==> config.mk <==
export PLATFORM = ihp-sg13g2
export DESIGN_NAME = ahb_master_if
export DESIGN_NICKNAME = d
export VERILOG_FILES = /design/src/rtl/ahb_pkg.sv /design/src/rtl/ahb_master_if.sv
export SDC_FILE = /design/constraint.sdc
export NUM_CORES = 1
export LEC_CHECK = 0
export BUFFER_PORTS_ARGS = -buffer_cell sg13g2_buf_2
export CAP_MARGIN = 20
export CELL_PAD_IN_SITES_DETAIL_PLACEMENT = 0
export CELL_PAD_IN_SITES_GLOBAL_PLACEMENT = 1
export CORE_ASPECT_RATIO = 0.9
export CORE_MARGIN = 17
export CORE_UTILIZATION = 35
export CTS_CLUSTER_SIZE = 7
export DETAILED_ROUTE_END_ITERATION = 10
export PLACE_DENSITY = 0.69
export SLEW_MARGIN = 10
export SYNTH_ARGS = -nofsm -noshare
export SYNTH_HDL_FRONTEND = slang
export SYNTH_SLANG_ARGS = --single-unit
export TNS_END_PERCENT = 100
==> constraint.sdc <==
create_clock -name HCLK -period 1.2 [get_ports HCLK]
set_input_delay 0.06 -clock HCLK [delete_from_list [all_inputs] [get_ports HCLK]]
set_output_delay 0.06 -clock HCLK [all_outputs]
set_load 0.005 [all_outputs]
==> src/rtl/ahb_pkg.sv <==
// Shared AHB-Lite encodings used by bus initiators and responders.
package ahb_pkg;

  typedef enum logic [1:0] {
    HTRANS_IDLE   = 2'b00,
    HTRANS_BUSY   = 2'b01,
    HTRANS_NONSEQ = 2'b10,
    HTRANS_SEQ    = 2'b11
  } htrans_e;

  localparam logic HRESP_OKAY  = 1'b0;
  localparam logic HRESP_ERROR = 1'b1;

  localparam logic [2:0] HBURST_SINGLE = 3'b000;

  localparam logic [2:0] HSIZE_BYTE = 3'b000;
  localparam logic [2:0] HSIZE_HALF = 3'b001;
  localparam logic [2:0] HSIZE_WORD = 3'b010;

endpackage

==> src/rtl/ahb_master_if.sv <==
// AHB-Lite initiator: one outstanding SINGLE transfer per core request,
// with wait-state counting and two-cycle ERROR response handling.
module ahb_master_if
  import ahb_pkg::*;
#(
  parameter int unsigned ADDR_W    = 32,
  parameter int unsigned DATA_W    = 32,
  parameter logic [2:0]  HSIZE_VAL = HSIZE_WORD,
  parameter int unsigned WAIT_W    = 8
) (
  input  logic              HCLK,
  input  logic              HRESETn,
  input  logic              req_valid,
  input  logic              req_write,
  input  logic [ADDR_W-1:0] req_addr,
  input  logic [DATA_W-1:0] req_wdata,
  output logic              req_ready,
  output logic              rsp_valid,
  output logic              rsp_err,
  output logic [DATA_W-1:0] rsp_rdata,
  output logic [WAIT_W-1:0] rsp_waits,
  output logic [ADDR_W-1:0] HADDR,
  output logic [1:0]        HTRANS,
  output logic              HWRITE,
  output logic [2:0]        HSIZE,
  output logic [2:0]        HBURST,
  output logic [DATA_W-1:0] HWDATA,
  input  logic [DATA_W-1:0] HRDATA,
  input  logic              HREADY,
  input  logic              HRESP
);

  typedef enum logic [1:0] {
    S_IDLE = 2'b00,
    S_ADDR = 2'b01,
    S_DATA = 2'b10,
    S_ERR  = 2'b11
  } state_e;

  state_e            state_q, state_d;
  htrans_e           htrans_q, htrans_d;
  logic [ADDR_W-1:0] haddr_q, haddr_d;
  logic              hwrite_q, hwrite_d;
  logic [DATA_W-1:0] hwdata_q, hwdata_d;
  logic [DATA_W-1:0] wdata_q, wdata_d;
  logic [WAIT_W-1:0] wait_q, wait_d;
  logic [WAIT_W-1:0] wait_inc;
  logic              rsp_valid_q, rsp_valid_d;
  logic              rsp_err_q, rsp_err_d;
  logic [DATA_W-1:0] rsp_rdata_q, rsp_rdata_d;
  logic [WAIT_W-1:0] rsp_waits_q, rsp_waits_d;

  // State and output registers; reset abandons any transfer in flight.
  always_ff @(posedge HCLK or negedge HRESETn) begin
    if (!HRESETn) begin
      state_q     <= S_IDLE;
      htrans_q    <= HTRANS_IDLE;
      haddr_q     <= '0;
      hwrite_q    <= 1'b0;
      hwdata_q    <= '0;
      wdata_q     <= '0;
      wait_q      <= '0;
      rsp_valid_q <= 1'b0;
      rsp_err_q   <= 1'b0;
      rsp_rdata_q <= '0;
      rsp_waits_q <= '0;
    end else begin
      state_q     <= state_d;
      htrans_q    <= htrans_d;
      haddr_q     <= haddr_d;
      hwrite_q    <= hwrite_d;
      hwdata_q    <= hwdata_d;
      wdata_q     <= wdata_d;
      wait_q      <= wait_d;
      rsp_valid_q <= rsp_valid_d;
      rsp_err_q   <= rsp_err_d;
      rsp_rdata_q <= rsp_rdata_d;
      rsp_waits_q <= rsp_waits_d;
    end
  end

  always_comb begin
    state_d = state_q;
    unique case (state_q)
      S_IDLE: if (req_valid) state_d = S_ADDR;
      S_ADDR: if (HREADY) state_d = S_DATA;
      S_DATA: begin
        if (HREADY)    state_d = S_IDLE;
        else if (HRESP) state_d = S_ERR;
      end
      S_ERR:  if (HREADY) state_d = S_IDLE;
      default: state_d = S_IDLE;
    endcase
  end

  // Wait counter sticks at all-ones instead of wrapping.
  assign wait_inc = (wait_q == {WAIT_W{1'b1}}) ? wait_q : wait_q + WAIT_W'(1);

  always_comb begin
    htrans_d    = htrans_q;
    haddr_d     = haddr_q;
    hwrite_d    = hwrite_q;
    hwdata_d    = hwdata_q;
    wdata_d     = wdata_q;
    wait_d      = wait_q;
    rsp_valid_d = 1'b0;
    rsp_err_d   = rsp_err_q;
    rsp_rdata_d = rsp_rdata_q;
    rsp_waits_d = rsp_waits_q;
    unique case (state_q)
      S_IDLE: begin
        if (req_valid) begin
          htrans_d = HTRANS_NONSEQ;
          haddr_d  = req_addr;
          hwrite_d = req_write;
          wdata_d  = req_wdata;
        end
      end
      S_ADDR: begin
        if (HREADY) begin
          htrans_d = HTRANS_IDLE;
          wait_d   = '0;
          if (hwrite_q) hwdata_d = wdata_q;
        end
      end
      S_DATA: begin
        if (HREADY) begin
          rsp_valid_d = 1'b1;
          rsp_waits_d = wait_q;
          rsp_err_d   = (HRESP == HRESP_ERROR);
          rsp_rdata_d = (HRESP == HRESP_OKAY && !hwrite_q) ? HRDATA : '0;
        end else begin
          wait_d = wait_inc;
        end
      end
      S_ERR: begin
        if (HREADY) begin
          rsp_valid_d = 1'b1;
          rsp_err_d   = 1'b1;
          rsp_rdata_d = '0;
          rsp_waits_d = wait_q;
        end else begin
          wait_d = wait_inc;
        end
      end
      default: ;
    endcase
  end

  assign req_ready = (state_q == S_IDLE);
  assign rsp_valid = rsp_valid_q;
  assign rsp_err   = rsp_err_q;
  assign rsp_rdata = rsp_rdata_q;
  assign rsp_waits = rsp_waits_q;
  assign HADDR     = haddr_q;
  assign HTRANS    = htrans_q;
  assign HWRITE    = hwrite_q;
  assign HSIZE     = HSIZE_VAL;
  assign HBURST    = HBURST_SINGLE;
  assign HWDATA    = hwdata_q;

endmodule

== Word level (Yosys, flattened, before mapping) ==
Index checks and enable logic that the tools add are counted.
Word-level totals
  output and inout port bits: 116
  flip-flop bits (word level): 151
  bits of input ports: 102
Operators by class
  reductions and logical operators: 14
  bitwise logic cells: 1
  add/subtract/negate cells: 1
  multiplexer cells: 21
  equal/unequal tests: 11
Operators by type and width (count)
  32-bit two-way mux: 3
  32-bit case mux with 2 select lines: 1
  8-bit two-way mux: 3
  8-bit case mux with 2 select lines: 1
  2-bit two-way mux: 6
  2-bit inequality test, second input constant: 6
  3-bit AND reduction: 3
  8-bit by 1-bit adder with 8-bit output, second input constant: 1
  8-bit equality test, second input constant: 1
  2-bit case mux with 4 select lines: 1
  4-bit AND reduction: 2
  2-bit nonzero test: 3
  2-bit equality test, second input constant: 2
  1-bit two-way mux: 4
  2-bit case mux with 2 select lines: 1
  2-bit AND reduction: 2
  3-bit inequality test, second input constant: 1
  2-bit by 1-bit equality test with 1-bit output, second input constant: 1
  2-bit zero test: 1
  1-bit case mux with 2 select lines: 1
  2-bit OR reduction: 1
  1-bit logical AND: 1
  1-bit zero test: 1
  1-bit NOT: 1

== Depth between registers and ports, before layout ==
Gate-level depths: netlist of the first run.
  depth after elaboration: 5
  mapped depth: 7
  mapped depth without buffers: 3

== Worst setup path before layout of the first run ==
No wires, ideal clock.
  kind: register to register
  from: register state_q[0]
  to: register hwdata_q[0], in the netlist HWDATA[0]
  slack: 0.208 ns
  buffers on the path: 2
  period minus slack after synthesis: 0.992 ns
  arrival: 0.871 ns
  cell stages (with the launch flop): 6
  path through: dfrbpq_1 nand2_2 buf_8 nor3_2 buf_8 mux2_1
Between the ends
  word-level cells in the longest chain between the ends: 2
RTL lines
  start, declared: line ahb_master_if.sv:40  | state_e state_q, state_d;
  start signal, assigned: line ahb_master_if.sv:68  | state_q <= state_d;
  2-bit by 1-bit equality test with 1-bit output: line ahb_master_if.sv:110  | unique case (state_q)
  3-bit AND reduction (no line)
  end signal, assigned: line ahb_master_if.sv:72  | hwdata_q <= hwdata_d;
  end, declared: line ahb_master_if.sv:44  | logic [DATA_W-1:0] hwdata_q, hwdata_d;
No other way between the ends.
A chain may end at the register's enable or synchronous reset.

== Final worst setup path of the first run ==
  from: register state_q[1]
  to: register haddr_q[3], in the netlist HADDR[3]
Between the ends
  word-level cells in the longest chain between the ends: 2
RTL lines
  2-bit zero test: line ahb_master_if.sv:110
  2-bit AND reduction (no line)
  end signal, assigned: line ahb_master_if.sv:70  | haddr_q <= haddr_d;
  end, declared: line ahb_master_if.sv:42  | logic [ADDR_W-1:0] haddr_q, haddr_d;
No other way between the ends.

==> results.tsv, run 1 <==
metric	value	unit
status	finished, violations left	
violations	fanout limit	
vias_per_cell	5.34	
drtPass1Iterations	4	
fmax	0.926	GHz
syn_to_final_growth	47.5	%
holdPathEnd	rsp_rdata[23]	
io_buffers	210	
drc	0	
skew	0.00401	ns
holdCritStartpoint	HRDATA[23]	
core-area	31100	um^2
rsz0062_at_grt	false	
rows	44	
required	1.44	ns
critPathMaxFanout	8	
ys_ff_latch	150	
antenna_found_initial	0	
start_util	0.356	
rr_startpoint	state_q[1]	
ios	218	
vias	4615	
drv_fanout	1	
layout_worst_path_cycle_share	0.900	
dieArea	45000	um^2
reg2reg_slack	0.12	ns
grt_max_degree	17	
layout.nets	958	
final.min_clock_period	1.08	ns
cp-end-kind	flop	
yosysWarnings	1	
grt_pass1_wl	37900	um
cp.arrival	1.32	ns
grt_usage	0.0728	
hold_path.class	in2reg	
setup_violations	0	
ir_drop	11.3	mV
clk_pin_slew	0.03	ns
maxSlewViolCount	0	
critical_path_class	reg2reg	
drt_iter0_drc	136	
max_cap_viol_count	0	
rr_worst_depth	5	
n_antenna_cell	0	
power_density	1220	nW/um^2
p_leak	1080	nW
holdWs	0.248	ns
finalWirelength	24700	um
grt_pass1_vias	5306	
cts.sink_count	150	
drive_gt1_frac	0.336	
place_congestion	0.579	
cts_buffers	49	
clk_path_buf_depth	3	
synth.avg_cell_area	24.3	um^2
utilization	0.525	
ys_seq_area_frac	0.663	
hold_depth	4	
hpwl	17900	um
r2r_end	HADDR[3]	
start_kind	flop	
worstMarginPinSlew	0.231	ns
slew-limit-headroom	0.908	
placed_cells	703	
wire_per_inst	28.6	um
power	20.0	mW
overflow	0	
cts_tree	built	
num_tap_cells	0	
cts_root_buffer	buf_8	
syn_area	11100	um^2
synth_cell_types	28	
finalNonFillerCells	864	
clkLatencyLatePin	0.36	ns
synth_cells	457	
chipWidth	222	um
drt.antenna.violating_nets	0	
die_h	203	um
hold_violations	0	
htree_num_levels	5	
-- cell families after synthesis --
logic type	Yosys count	synth area share
DFF	150	0.663
muxes	101	0.166
other	2	0.00131
buffers and inverters	73	0.0638
and+or+nand+nor	73	0.0569
AOI/OAI and AO/OA	58	0.0497
-- critical path, stage by stage (launching register included) --
cell	delay [ns]
dfrbpq_1	0.23
nor2_1	0.10
and2_1	0.14
buf_2	0.13
buf_2	0.16
mux2_1	0.19
-- placed cells by master, fill, tap and decap left out, types with 2 or more instances in the layout --
cell type,netlist,layout
buf_8,12,38
a21oi_1,8,8
tielo,1,6
buf_4,0,3
or4_1,3,3
nand3_1,4,4
or2_1,2,2
and3_1,3,3
dfrbpq_1,150,150
mux2_2,2,2
nand2_1,40,40
buf_16,1,16
buf_1,11,39
dlygate4sd3_1,0,101
and2_1,2,2
buf_2,9,228
nand2b_1,2,2
inv_1,40,50
a221oi_1,4,4
nand4_1,3,3
nand3b_1,3,3
nor2_1,7,6
o21ai_1,45,45
mux2_1,99,99
-- registers in the layout, summed over array words and instances (netlist names) --
name and flops:
rsp_valid 1, HWRITE 1, wdata_q 32, HTRANS 1, HADDR 32, HWDATA 32
wait_q 8, state_q 2, rsp_err 1, rsp_waits 8, rsp_rdata 32
-- how the worst max path moves through the flow --
stage | start | endpoint | slack (ns) | cells after the start
final | state_q[1] | HADDR[3] | 0.12 | 5
after global routing | state_q[1] | rsp_rdata[5] | 0.004 | 6
after CTS | state_q[0] | rsp_rdata[5] | 0.03 | 6
after detailed placement | state_q[0] | rsp_rdata[5] | -0.007 | 5
after global placement | state_q[0] | rsp_rdata[4] | 0.0003 | 5
after floorplan | state_q[0] | HWDATA[0] | 0.21 | 5
-- cells in the mapped netlist --
cell / count / area share
nor4_1: 1 / 0.00098
nor3_2: 1 / 0.0015
or4_1: 3 / 0.0039
tiehi: 1 / 0.00065
nand3b_1: 3 / 0.0034
buf_8: 12 / 0.026
or2_1: 2 / 0.0016
buf_1: 11 / 0.0072
and3_1: 3 / 0.0034
nand2b_1: 2 / 0.0016
inv_1: 40 / 0.020
buf_16: 1 / 0.0041
nor3_1: 1 / 0.00082
dfrbpq_1: 150 / 0.66
a221oi_1: 4 / 0.0052
tielo: 1 / 0.00065
a21oi_1: 8 / 0.0065
o21ai_1: 45 / 0.037
nand2_1: 40 / 0.026
nand4_1: 3 / 0.0029
mux2_2: 2 / 0.0036
mux2_1: 99 / 0.16
and2_1: 2 / 0.0016
nand2_2: 1 / 0.00098
nor2_1: 7 / 0.0046
a21o_1: 1 / 0.0011
nand3_1: 4 / 0.0033
buf_2: 9 / 0.0074
-- report_power, final --
part           switching [mW]  internal (mW)  total, mW
logic                    1.45           2.39       3.84
clock network            1.70           3.97       5.67
registers               0.786           9.66       10.4
total                    3.93           16.0       20.0
-- final cells by class --
type / count / area [um^2]
sequential: 150 / 7350
clock inverter: 10 / 54.4
timing repair buffer: 376 / 4160
tie: 7 / 50.8
inverter: 40 / 218
fill: 1620 / 14800
clock buffer: 49 / 1500
multi-input combinational: 232 / 3020
-- stage by stage --
step	TNS, ns	setup slack (ns)	area, um^2
floorplan	0	0.208	11100
global placement	0	0.000347	13100
detailed placement	-0.00710	-0.00710	13100
CTS	0	0.0324	16300
global route	0	0.00391	16400
finish	0	0.120	16400
-- layer usage --
| metal | up-vias | GRT usage | wire length (um) |
|---|---|---|---|
| Metal1 | 2464 | - | - |
| Metal4 | 0 | 0.000668 | 189 |
| Metal2 | 2119 | 0.182 | 13900 |
| Metal5 | - | 0 | 0 |
| Metal3 | 32 | 0.115 | 10700 |
-- what timing repair did --
action                                 in CTS  in global routing
setup endpoints to repair                   2                 23
gates resized for setup                     0                  7
hold buffers                              101                  0
setup buffers                               1                  0
pin swaps                                   1                  0
endpoints found under the hold margin     102                  0
(Power assumes the default switching activity.)
==> run 2: changes to the inputs <==
--- a/config.mk
+++ b/config.mk
@@ -14,7 +14,7 @@
 export CORE_UTILIZATION = 35
 export CTS_CLUSTER_SIZE = 7
 export DETAILED_ROUTE_END_ITERATION = 10
-export PLACE_DENSITY = 0.69
+export PLACE_DENSITY_LB_ADDON = 0.1
 export SLEW_MARGIN = 10
 export SYNTH_ARGS = -nofsm -noshare
 export SYNTH_HDL_FRONTEND = slang
==> run 2 against run 1 <==
Net effect: critical endpoint is now wdata_q[2]; clock power about the same; total power down 0.22%; sequential power about the same; the run still ends with fanout limit unresolved; critical path type unchanged; flip-flop and latch count unchanged; design area up 0.26%; maximum frequency down 1.1%; non-clock buffer count unchanged.
==> results.tsv, run 2 (synthesized netlist as in run 1, its figures left out) <==
metric	value	unit
syn_to_final_growth	47.9	%
die_h	203	um
drtPass1Iterations	4	
vias_per_cell	5.31	
p_leak	1080	nW
p_sw_frac	0.194	
wire_per_inst	27.4	um
dieArea	45000	um^2
layout_worst_path_cycle_share	0.910	
max_stage_delay	0.22	ns
ios	218	
clk_path_buf_depth	3	
setup_tns	0	ns
n_antenna_cell	0	
required	1.45	ns
core-area	31100	um^2
drc	0	
hold_violations	0	
hpwl	17600	um
place_congestion	0.572	
final_common_cell	buf_2	
status	finished, violations left	
critPathMaxFanout	8	
reg2reg_slack	0.11	ns
layout_common_cells	buf_2, dfrbpq_1, dlygate4sd3_1, mux2_1, inv_1	
max_cap_viol_count	0	
start_kind	flop	
cts_buffers	49	
crit_slowest_cell	dfrbpq_1	
antenna_found_initial	0	
cts_root_buffer	buf_8	
rows	44	
rr_startpoint	state_q[0]	
slew-limit-headroom	0.910	
cts_tree	built	
crit_end	wdata_q[2]	
hold_depth	3	
power	19.9	mW
cp.arrival	1.34	ns
worstMarginPinSlew	0.226	ns
final.min_clock_period	1.09	ns
grt_max_degree	17	
grt_pass1_vias	5270	
p_int	16.1	mW
crit_path_start	state_q[0]	
overflow	0	
clkLatencyLatePin	0.37	ns
grt_pass1_wl	36600	um
path_cells	nor2_1 > and2_1 > buf_2 > buf_4 > mux2_1	
cts.sink_count	150	
clk_pin_slew	0.02	ns
comb_power_share	0.194	
r2r_end	wdata_q[2]	
power_density	1210	nW/um^2
drt.antenna.violating_nets	0	
drv_fanout	1	
grt_usage	0.0705	
chipWidth	222	um
num_tap_cells	0	
setup_violations	0	
htree_num_levels	5	
skew	0.00542	ns
rsz0062_at_grt	false	
fmax	0.916	GHz
drt_iter0_drc	160	
critical_path_class	reg2reg	
pwr-share-clk	0.284	
vias	4584	
maxSlewViolCount	0	
hold_path.class	in2reg	
start_util	0.356	
finalWirelength	23700	um
layout.nets	958	
drive_gt1_frac	0.339	
cp-end-kind	flop	
seqPwrFrac	0.522	
io_buffers	210	
violations	fanout limit	
p_switching	3.85	mW
ir_drop	14.0	mV
rr_worst_depth	5	
==> run 2: how the worst min path moves through the flow <==
stage | endpoint | slack [ns] | start
2_1_floorplan | HADDR[0] | 0.16 | HRESETn
3_3_place_gp | rsp_rdata[15] | 0.24 | HRDATA[15]
3_5_place_dp | rsp_rdata[31] | 0.24 | HRDATA[31]
4_1_cts | HADDR[15] | 0.21 | req_addr[15]
5_1_grt | wdata_q[25] | 0.21 | req_wdata[25]
6_report | wdata_q[28] | 0.24 | req_wdata[28]
==> run 2: final cells by class <==
cell class,instances,area [um^2]
Clock buffer,49,1500
Clock inverter,10,54.4
Fill cell,1620,14700
Inverter,40,218
Multi-Input combinational cell,232,3020
Sequential cell,150,7350
Tie cell,7,50.8
Timing Repair Buffer,376,4210
==> run 2: metrics by stage <==
stage | cells | instance area, um^2 | hold WS [ns] | utilization | worst slack [ns]
global placement | 704 | 13200 | 0.235 | 0.423 | 0.122
global route | 864 | 16400 | 0.212 | 0.527 | 0.00928
finish | 864 | 16400 | 0.242 | 0.527 | 0.108
CTS | 864 | 16400 | 0.215 | 0.527 | 0.0522
detailed placement | 704 | 13200 | 0.238 | 0.423 | 0.0620
floorplan | 462 | 11100 | 0.157 | - | 0.208
==> run 2: worst max-delay path, delay by kind of cell, from the launching register on <==
family	cells	cell delay [ns]
simple gates	2	0.25
flops	1	0.22
mux	1	0.17
buf+inv	2	0.33
==> run 2: repair_timing <==
| action | 4_1_cts | 5_1_grt |
|---|---|---|
| setup buffers | 0 | 0 |
| hold buffers | 101 | 0 |
| endpoints found under the hold margin | 103 | 0 |
| gates resized for setup | 0 | 3 |
| setup endpoints to repair | 0 | 18 |
==> run 2: power groups by stage <==
stage          logic [mW]  registers, mW  clock network [mW]
2_1_floorplan        2.07           10.3                   0
4_1_cts              3.93           10.4                5.75
6_report             3.87           10.4                5.65
3_3_place_gp         3.66           10.4                   0
5_1_grt              4.22           10.6                5.97
3_5_place_dp         3.71           10.4                   0
==> run 2: layer usage <==
layer | wire (um) | track usage | up-vias
Metal1 | - | - | 2486
Metal2 | 12300 | 0.163 | 2079
Metal3 | 11300 | 0.122 | 19
Metal4 | 72 | 0 | 0
Metal5 | 0 | 0 | -
==> run 3: changes to the inputs <==
==> constraint.sdc (replaced) <==
create_clock -name HCLK -period 1.4 [get_ports HCLK]
set_input_delay 0.07 -clock HCLK [delete_from_list [all_inputs] [get_ports HCLK]]
set_output_delay 0.07 -clock HCLK [all_outputs]
set_load 0.005 [all_outputs]
==> run 3 against run 2 <==
Net effect: the run still ends with fanout limit unresolved; register-to-register slack improved by 0.11 ns; critical path type unchanged; via count is 0.44% lower; clock skew shrank 0.00069 ns; flip-flop and latch count did not move; core utilization decreased by 0.52 points; largest power group unchanged; hold slack better by 0.011 ns; sequential power down 14%; non-clock buffer count shrank 6.
==> results.tsv, run 3 (synthesized netlist as in run 1, its figures left out) <==
metric	value	unit
ir_drop	15.0	mV
antenna_found_initial	0	
ctsResizeCount	0	
grt_util_metal4	0	
cts_tree	built	
hpwl	18100	um
rsz0062_at_grt	false	
cts.sink_count	150	
cp.arrival	1.42	ns
postCtsHoldBufs	101	
status	finished, violations left	
grt_pass1_wl	36500	um
chipWidth	222	um
max_cap_viol_count	0	
num_tap_cells	0	
vias_per_cell	5.32	
core-area	31100	um^2
gr-usage-metal2	0.162	
required	1.64	ns
reg2reg_slack	0.22	ns
grt_max_degree	17	
hold_depth	4	
wire_per_inst	28.3	um
violations	fanout limit	
drt-metal2-wl	12700	um
critical_path_class	reg2reg	
skew	0.00473	ns
power_density	1050	nW/um^2
drc	0	
htree_num_levels	5	
drtPass1Iterations	4	
start_util	0.356	
final_common_cell	buf_2	
dieArea	45000	um^2
clk_pin_slew	0.03	ns
layout_common_cells	buf_2, dfrbpq_1, dlygate4sd3_1, mux2_1, inv_1	
power	17.0	mW
slew-limit-headroom	0.862	
cts_buffers	49	
fillers	1635	
worstMarginPinSlew	0.347	ns
layout.nets	952	
clk_path_buf_depth	3	
finalWirelength	24300	um
drive_gt1_frac	0.326	
maxSlewViolCount	0	
wl_metal4	152	um
rr_worst_depth	4	
rows	44	
wl_metal3	11400	um
cts_root_buffer	buf_8	
placed_cell_area	13000	um^2
ios	218	
syn_to_final_growth	46.4	%
grt_usage	0.0706	
n_antenna_cell	0	
top_usage_layer	Metal2	
layout_worst_path_cycle_share	0.841	
cp-end-kind	flop	
overflow	0	
drv_fanout	1	
metal3_usage	0.123	
grt_pass1_vias	5209	
start_kind	flop	
clkLatencyLatePin	0.36	ns
setup_violations	0	
critPathMaxFanout	8	
stdcell_area	16200	um^2
vias	4564	
p_leak	1090	nW
postCtsSetupBuffers	0	
setup_tns	0	ns
hold_path.class	in2reg	
drt_iter0_drc	160	
die_h	203	um
fmax	0.849	GHz
final.min_clock_period	1.18	ns
drt.antenna.violating_nets	0	
holdWs	0.253	ns
hold_violations	0	
place_congestion	0.573	
io_buffers	210	
-- run 3: cell types whose count changed in the layout (fill, tap and decap cells not counted), sizes merged --
cell,before,now
buf,324,318
-- run 3: final cells by class --
class | instances | area (um^2) | area share
Sequential cell | 150 | 7350 | 0.453
Timing Repair Buffer | 370 | 4040 | 0.249
Multi-Input combinational cell | 232 | 3020 | 0.186
Clock buffer | 49 | 1500 | 0.0926
Inverter | 40 | 218 | 0.0134
Clock inverter | 10 | 54.4 | 0.00335
Tie cell | 7 | 50.8 | 0.00313
-- run 3: stage by stage --
step,utilization,cells,worst slack [ns]
final,0.522,858,0.223
after global routing,0.522,858,0.134
after CTS,0.522,858,0.192
after detailed placement,0.419,698,0.198
after global placement,0.419,698,0.261
after floorplan,-,462,0.408
-- run 3: final timing paths --
| path | startpoint | end |
|---|---|---|
| worst max-delay path | state_q[0] | HWDATA[27] |
| worst min-delay path | HRDATA[22] | rsp_rdata[22] |
| worst max register to register | state_q[0] | HWDATA[27] |
| worst min register to register | rsp_rdata[22] | rsp_rdata[22] |
| max in group asynchronous | HRESETn | rsp_rdata[19] |
| min in group asynchronous | HRESETn | HWDATA[27] |
-- run 3: layer usage --
layer | up-vias | share of wire
Metal1 | 2456 | -
Metal2 | 2071 | 0.52
Metal3 | 37 | 0.47
Metal4 | 0 | 0.0063
Metal5 | - | 0
-- run 3: power by group --
part | switching, mW | internal [mW]
Sequential | 0.638 | 8.28
Combinational | 1.23 | 2.02
Clock | 1.45 | 3.40
-- run 3: worst max-delay path, cell delays in order (launching register included) --
cell and delay, ns:
dfrbpq_1 0.23, nand2_2 0.08, nor3_2 0.29, buf_2 0.25, mux2_1 0.19
